[src/rtl/div_ratio_ctrl.sv]
`default_nettype none
// ============================================================================
// Module   : div_ratio_ctrl
// Brief    : Range-checks a requested division ratio, loads the odd or even
//            divider's P value, pulses the divider reset and holds off new
//            requests while the divider output settles.
// Revision : 1.0
// ============================================================================
module div_ratio_ctrl #(
    parameter int SIZE         = 8,
    parameter int DEFAULT_N    = 3,
    parameter int SETTLE_EXTRA = 2
) (
    input  logic            clk,
    input  logic            reset,
    input  logic [SIZE-1:0] n_in,
    input  logic            n_valid,
    output logic            n_ready,
    output logic [SIZE-1:0] p_odd,
    output logic [SIZE-1:0] p_even,
    output logic            sel_odd,
    output logic            div_reset,
    output logic            cfg_err,
    output logic            busy
);

    localparam int              CW          = SIZE + 1;
    localparam logic [SIZE-1:0] RESET_P_ODD = SIZE'(DEFAULT_N);
    localparam logic [CW-1:0]   EXTRA       = CW'(SETTLE_EXTRA);

    typedef enum logic [1:0] {
        S_IDLE   = 2'd0,
        S_LOAD   = 2'd1,
        S_SETTLE = 2'd2
    } state_t;

    state_t          state, state_nx;
    logic [SIZE-1:0] n_lat, n_lat_nx;
    logic [SIZE-1:0] p_odd_nx, p_even_nx;
    logic [CW-1:0]   cnt, cnt_nx;
    logic            ready_nx, sel_nx, dreset_nx, err_nx;
    logic            xfer, n_ok;

    assign xfer = n_valid && n_ready;
    // Ratios 0 and 1 are the only ones with no bit set above bit 0.
    assign n_ok = |n_in[SIZE-1:1];
    assign busy = (state != S_IDLE);

    always_ff @(posedge clk) begin
        if (reset) begin
            state     <= S_IDLE;
            n_lat     <= '0;
            cnt       <= '0;
            n_ready   <= 1'b0;
            p_odd     <= RESET_P_ODD;
            p_even    <= SIZE'(1);
            sel_odd   <= 1'b1;
            div_reset <= 1'b1;
            cfg_err   <= 1'b0;
        end else begin
            state     <= state_nx;
            n_lat     <= n_lat_nx;
            cnt       <= cnt_nx;
            n_ready   <= ready_nx;
            p_odd     <= p_odd_nx;
            p_even    <= p_even_nx;
            sel_odd   <= sel_nx;
            div_reset <= dreset_nx;
            cfg_err   <= err_nx;
        end
    end

    always_comb begin
        state_nx  = state;
        n_lat_nx  = n_lat;
        cnt_nx    = cnt;
        p_odd_nx  = p_odd;
        p_even_nx = p_even;
        sel_nx    = sel_odd;
        ready_nx  = 1'b0;
        dreset_nx = 1'b0;
        err_nx    = 1'b0;
        case (state)
            S_IDLE: begin
                ready_nx = 1'b1;
                if (xfer) begin
                    if (n_ok) begin
                        n_lat_nx = n_in;
                        state_nx = S_LOAD;
                        ready_nx = 1'b0;
                    end else begin
                        err_nx = 1'b1;
                    end
                end
            end
            S_LOAD: begin
                dreset_nx = 1'b1;
                if (n_lat[0]) begin
                    p_odd_nx = n_lat;
                    sel_nx   = 1'b1;
                end else begin
                    p_even_nx = n_lat >> 1;
                    sel_nx    = 1'b0;
                end
                // One extra bit keeps N + SETTLE_EXTRA from wrapping at the top ratio.
                cnt_nx   = {1'b0, n_lat} + EXTRA;
                state_nx = S_SETTLE;
            end
            S_SETTLE: begin
                cnt_nx = cnt - CW'(1);
                if (cnt == CW'(1)) begin
                    state_nx = S_IDLE;
                    ready_nx = 1'b1;
                end
            end
            default: begin
                state_nx = S_IDLE;
            end
        endcase
    end

endmodule
`default_nettype wire

[config.mk]
export PLATFORM = ihp-sg13g2
export DESIGN_NAME = div_ratio_ctrl
export DESIGN_NICKNAME = d
export VERILOG_FILES = /design/src/rtl/div_ratio_ctrl.sv
export SDC_FILE = /design/constraint.sdc
export NUM_CORES = 1
export LEC_CHECK = 0
export BUFFER_PORTS_ARGS = -buffer_cell sg13g2_buf_2
export CAP_MARGIN = 40
export CORE_AREA = 30 30 139 142
export CTS_CLUSTER_DIAMETER = 30
export DETAILED_ROUTE_END_ITERATION = 7
export DIE_AREA = 0 0 169 172
export PLACE_DENSITY = 0.47
export SYNTH_ARGS = -nofsm -noshare
export SYNTH_HDL_FRONTEND = slang
export SYNTH_SLANG_ARGS = --single-unit
[constraint.sdc]
create_clock -name clk -period 0.9 [get_ports clk]
set_input_delay 0.045 -clock clk [delete_from_list [all_inputs] [get_ports clk]]
set_output_delay 0.045 -clock clk [all_outputs]
set_load 0.05 [all_outputs]
==> results.md, run 1 <==
* Yosys cell types at 33
* Setup CP Type: register to register
* Synth warn at 1
* Synth Instances at approximately 210
* Routed WL at about 8100 um
* Layout area overhead at 48.7%
* Post-synth top flop: dfrbpq_1
* Die area at between 0.02 and 0.03 mm^2
* Worst-path clk slew at ~40 ps
* Number of antenna violations at the first check in global routing at 0
* Die width at 169 um
* PnR worst setup slack at -47.2 ps
* Die Ht at between 150 and 200 um
* Residual DRC at 0
* Share of cells above drive strength 1 at 0.349
* Hold crit path type: input port to register
* H-tree depth at 3
* Core ar. at 0.0119 mm^2
* Worst Reg-to-Reg Cells at 5
* Final hold vios at 0
* Seq cells post-synth at 37
* Dpl hpwl at between 6000 and 7000 um
* Cell taking the most area after synthesis: dfrbpq_1
* Switching share of power at 0.200
* Antenna diode count at 0
* Starting Density at 0.291
* Crit path time final at around 950 ps
* Synth Cell Area at approximately 0.0035 mm^2
* Gate power share at 0.150
* Hold Path Stages at 4
* Crit path capture type: register
* Rel. slew slack at 0.918
* Top cells by area, synth: dfrbpq_1, nand2_1, a21oi_1
* Max-fanout violation count at 0
* Setup repair after global routing missed its margin: yes
* DP Cell Count at 331
* Worst slew pin tran at 207 ps
* Register area share after synthesis at 0.523
* CTS tree: done
* CP required at 1000 ps
* Grt total ovfl at 0
* Vias in the first global route at 1,894
* Max Slew Vio Count at 0
* F_max at roughly 1100 MHz
* Final #Nets at 374
* WP data arrival at 1050 ps
* 1st-iter DRT viols at between 90 and 100
* Max_cap viols at 0
* Vias per Instance at 5.01
* Total power at between 3 and 4 mW
* Post-route insts no fill at around 370
* Tap cells at 0
* Final setup fails at 6
* Outcome: finished with violations
* Most frequent cells in the layout: buf_1, buf_2, tiehi
* Ratio of final minimum period to clock period at 1.05
* Lkg Pwr at between 400 and 500 nW
* Root Buffer: buf_4
* RePlAce Congestion at about 0.49
* Top cell type's share of synthesized area at 0.523
* Inserted Clock Buffers at 9
* Largest net degree at the start of global routing at 9
* Final Skew at about 4.5 ps
* Sink Count at 37
* Routed len/inst at approximately 22 um
* Longest Clk Path Bufs at 2
* Commonest non-fill, non-tap cell in the layout: buf_1
* Global-route wire length before repair at approximately 12,000 um
* Setup crit start kind: register
* Failing checks: setup timing
* Clock latency on the worst-skew pair at 230 ps
* Port Buffers at 29
* Power Density at 727 mW/mm^2
* DR pass1 iterations at 4
* Syn_area_per_cell at about 16 um^2
* VDD IR max at roughly 4.9 mV
* Num ports at 32
* Vias at around 1,800
* Antenna viol nets, final at 0
* Fin util at 0.433
* CP Max Fanout at 3
* NetSw at approximately 0.75 mW
* Row count at 29
* GRT Total Usage at 0.0387
* Seq pwr share at 0.630
* Clk network pwr share at 0.220
* Int Pwr at around 3 mW
## critical path, stage by stage, from the launching register on
cell      delay [ps]
dfrbpq_1         180
or2_1            120
buf_2            100
nor4_2           170
mux2_1           200
o21ai_1           40
## cell usage after synthesis (2+ instances only)
master    number
a21oi_1       22
a221oi_1       3
a22oi_1        8
and2_1         7
buf_1          6
buf_2          3
dfrbpq_1      37
inv_1         13
mux2_1         3
nand2_1       32
nand2b_1      13
nand2b_2       2
nand3_1        4
nand3b_1       2
nand4_1        3
nor2_1         8
nor2b_1        5
nor3_1         5
nor4_1         7
o21ai_1        7
or2_1          6
xnor2_1        3
xor2_1         3
## layer usage
| layer | global-route usage | wire (um) |
|---|---|---|
| Metal4 | 0.00189 | 186 |
| Metal5 | 0 | 0 |
| Metal3 | 0.0611 | 3390 |
| Metal2 | 0.0964 | 4530 |
## per-stage QoR
stage / setup WS [ps] / hold slack, ps / cell area, um^2 / setup TNS (ps)
2_1_floorplan: 0.951 / 153 / 3740 / 0
3_3_place_gp: -81.7 / 224 / 4380 / -831
3_5_place_dp: -94.2 / 234 / 4380 / -1100
4_1_cts: -38.9 / 28.0 / 4810 / -131
5_1_grt: -87.5 / 23.8 / 5150 / -1050
6_report: -47.2 / 34.9 / 5150 / -131
## final cells by class
type / instances / area, um^2
clock buffer: 12 / 152
tie: 39 / 283
clock inverter: 3 / 16.3
sequential: 37 / 1830
inverter: 13 / 81.6
fill: 774 / 6740
timing repair buffer: 114 / 1120
multi-input combinational: 149 / 1680
## sequential cells by signal, indices dropped and copies added (netlist names)
| register | flops |
|---|---|
| cnt | 9 |
| p_odd | 7 |
| n_lat | 8 |
| state | 2 |
| div_reset | 1 |
| cfg_err | 1 |
| sel_odd | 1 |
| n_ready | 1 |
| p_even | 7 |
## timing repair
item / in CTS / in global routing
resized for setup: 18 / 63
pin swaps: 8 / 32
setup buffers: 11 / 6
hold endpoints to repair: 5 / 0
hold buffers: 5 / 0
setup endpoints to repair: 28 / 35
## final timing paths
check,endpoint,slack [ps],from
max,cnt[6]$_SDFFE_PP0P_,-50,cnt[1]$_SDFFE_PP0P_
min,cfg_err$_SDFF_PP0_,30,n_in[3]
max reg2reg,cnt[6]$_SDFFE_PP0P_,-50,cnt[1]$_SDFFE_PP0P_
min reg2reg,p_even[2]$_SDFFE_PP0P_,290,p_even[2]$_SDFFE_PP0P_
## logic make-up (layout without fill, tap and decap cells)
kind of cell | after synthesis | in the layout | synth area share
buffers and inverters | 24 | 142 | 0.0607
and+or+nand+nor | 99 | 99 | 0.254
other | 2 | 39 | 0.00419
xor gates and xnor gates | 6 | 6 | 0.0251
muxes | 3 | 3 | 0.0157
DFF | 37 | 37 | 0.523
AOI/OAI and AO/OA | 41 | 41 | 0.117
## power groups by stage
stage | registers, mW | clock network (mW) | logic [mW]
2_1_floorplan | 2.41 | 0 | 0.245
3_3_place_gp | 2.38 | 0 | 0.448
3_5_place_dp | 2.38 | 0 | 0.445
4_1_cts | 2.36 | 0.861 | 0.500
5_1_grt | 2.36 | 0.942 | 0.609
6_report | 2.36 | 0.826 | 0.562
No activity file was read; power rests on OpenSTA's default activity.
==> run 2, diff against run 1 <==
--- a/config.mk
+++ b/config.mk
@@ -12,6 +12,7 @@
 export DETAILED_ROUTE_END_ITERATION = 7
 export DIE_AREA = 0 0 169 172
 export PLACE_DENSITY = 0.47
+export SETUP_SLACK_MARGIN = 0.1
 export SYNTH_ARGS = -nofsm -noshare
 export SYNTH_HDL_FRONTEND = slang
 export SYNTH_SLANG_ARGS = --single-unit
==> run 2 against run 1 <==
Effect of this change:
- critical path type unchanged
- utilization fell by 1.4 points
- first-iteration DRC count rose by 5.2%
- the flow still finishes with violations (setup timing)
- via count fell by 2.7%
- register-to-register slack improved by 30 ps
- critical endpoint is now cnt[8]$_SDFFE_PP0P_
- highest routed layer unchanged
- die area did not move
- clock power rose by 2%
==> results.md, run 2 (same netlist as run 1, synthesis figures left out) <==
* CP required at 1000 ps (about the same)
* Die width at 169 um (unchanged)
* Total power at 3.73 mW (was 3.75 mW)
* Largest net degree at the start of global routing at 9 (unchanged)
* Routed len/inst at 21.8 um (was 22.1 um)
* Root Buffer: buf_4 (unchanged)
* Max Slew Vio Count at 0 (unchanged)
* Outcome: finished with violations (unchanged)
* Layout area overhead at 43.8% (was 48.7%)
* Final #Nets at 358 (was 374)
* Metal4 WL at 182 um (was 186 um)
* GRT Total Usage at 0.0382 (was 0.0387)
* PnR worst setup slack at -19.9 ps (was -47.2 ps)
* H-tree depth at 3 (unchanged)
* Starting Density at 0.291 (unchanged)
* VDD IR max at 10.6 mV (was 4.89 mV)
* Antenna diode count at 0 (unchanged)
* F_max at 1090 MHz (was 1060 MHz)
* Clock latency on the worst-skew pair at 240 ps (was 230 ps)
* Final Skew at 6.93 ps (was 4.54 ps)
* Placed cell area at 0.00434 mm^2 (was 0.00438 mm^2)
* Antenna viol nets, final at 0 (unchanged)
* Final setup fails at 3 (was 6)
* Power Density at 749 mW/mm^2 (was 727 mW/mm^2)
* Setup repair after global routing missed its margin: yes (unchanged)
* Crit path time final at 920 ps (was 947 ps)
* Crit path capture type: register (unchanged)
* Vias at 1,788 (was 1,837)
* DP Cell Count at 321 (was 331)
* Post-route insts no fill at 352 (was 367)
* Final hold vios at 0 (unchanged)
* Metal2 WL at 4230 um (was 4530 um)
* Most flop-heavy register: cnt (unchanged)
* Max_cap viols at 0 (unchanged)
* Tap cells at 0 (unchanged)
* Commonest non-fill, non-tap cell in the layout: buf_1 (unchanged)
* Placement Setup Slack at -62.3 ps (was -94.2 ps)
* Hold Slack at 27.8 ps (was 34.9 ps)
* Lkg Pwr at 447 nW (was 442 nW)
* Worst Reg-to-Reg Cells at 5 (unchanged)
* Metal3 WL at 3250 um (was 3390 um)
* Inserted Clock Buffers at 9 (unchanged)
* Max FFs per register at 9 (unchanged)
* Top Registers: cnt: 9 flops, n_lat: 8 flops (unchanged)
* Longest Clk Path Bufs at 2 (unchanged)
* WP data arrival at 1020 ps (was 1050 ps)
* Ratio of final minimum period to clock period at 1.02 (was 1.05)
* 1st-iter DRT viols at 102 (was 97)
* Worst slew pin tran at 185 ps (was 207 ps)
* Rel. slew slack at 0.926 (was 0.918)
* Die area at 0.0291 mm^2 (unchanged)
* Port Buffers at 29 (unchanged)
* DR pass1 iterations at 4 (unchanged)
* Finished layout cell area at 0.00498 mm^2 (was 0.00515 mm^2)
* Num ports at 32 (unchanged)
* Grt total ovfl at 0 (unchanged)
* Hold Path Stages at 4 (unchanged)
* Row count at 29 (unchanged)
* Global-route wire length before repair at 12,000 um (was 12,100 um)
* Max-fanout violation count at 0 (unchanged)
* Die Ht at 172 um (unchanged)
* Routed WL at 7670 um (was 8110 um)
* Vias per Instance at 5.08 (was 5.01)
* DR top layer: Metal4 (unchanged)
* CP Max Fanout at 3 (unchanged)
* CTS tree: done (unchanged)
* Vias in the first global route at 1,948 (was 1,894)
* Sink Count at 37 (unchanged)
* Share of cells above drive strength 1 at 0.338 (was 0.349)
* Setup crit start kind: register (unchanged)
* Dpl hpwl at 5910 um (was 6130 um)
* Hold crit path type: input port to register (unchanged)
* Number of antenna violations at the first check in global routing at 0 (unchanged)
* Most frequent cells in the layout: buf_1, buf_2, tiehi (unchanged)
* Setup CP Type: register to register (unchanged)
* Residual DRC at 0 (unchanged)
* RePlAce Congestion at 0.491 (was 0.489)
* Worst-path clk slew at 40 ps (about the same)
* Fill cells at 794 (was 774)
* Failing checks: setup timing (unchanged)
* Core ar. at 0.0119 mm^2 (unchanged)
## run 2: changes by cell type in the layout (fill, tap and decap cells not counted), moves of 4 or more
cell     delta
buf_1      -12
buf_2       -4
nand2_1     +4
nand2_2     -4
## run 2: cell type report
type	instances	area, um^2	area share
tie	39	283	0.0568
inverter	13	74.4	0.0149
sequential	37	1830	0.367
multi-input combinational	149	1630	0.326
clock buffer	13	160	0.0320
clock inverter	3	16.3	0.00328
timing repair buffer	98	994	0.200
## run 2: path summary, 6_finish.rpt
path                     startpoint                      to  slack (ps)
max             cnt[3]$_SDFFE_PP0P_     cnt[8]$_SDFFE_PP0P_         -20
max reg2reg     cnt[3]$_SDFFE_PP0P_     cnt[8]$_SDFFE_PP0P_         -20
min reg2reg  p_even[2]$_SDFFE_PP0P_  p_even[2]$_SDFFE_PP0P_         300
min                         n_in[2]      cfg_err$_SDFF_PP0_          30
## run 2: timing repair
item,in CTS,in global routing
hold buffers,4,1
setup endpoints to repair,35,37
endpoints found under the hold margin,4,1
gates resized for setup,42,20
setup buffers,4,6
pin swaps,17,12
## run 2: per-stage QoR
| stage | TNS, ps | util |
|---|---|---|
| finish | -43.0 | 0.419 |
| global route | -935 | 0.419 |
| CTS | -35.2 | 0.407 |
| detailed placement | -287 | 0.365 |
| global placement | -442 | 0.365 |
| floorplan | 0 | - |
## run 2: power breakdown
part	total [mW]	internal, mW	switching (mW)
Clock	0.841	0.426	0.415
Combinational	0.530	0.248	0.282
Sequential	2.36	2.32	0.0393
## run 2: layer usage
metal / vias to the layer above / GRT usage
Metal1: 982 / -
Metal4: 0 / 0.000316
Metal3: 18 / 0.0606
Metal2: 788 / 0.0961
Metal5: - / 0
## run 2: critical path: stages (launching register included)
cell	delay, ps
dfrbpq_2	200
nor4_2	150
buf_2	110
and2_2	110
a221oi_1	70
nor4_1	150
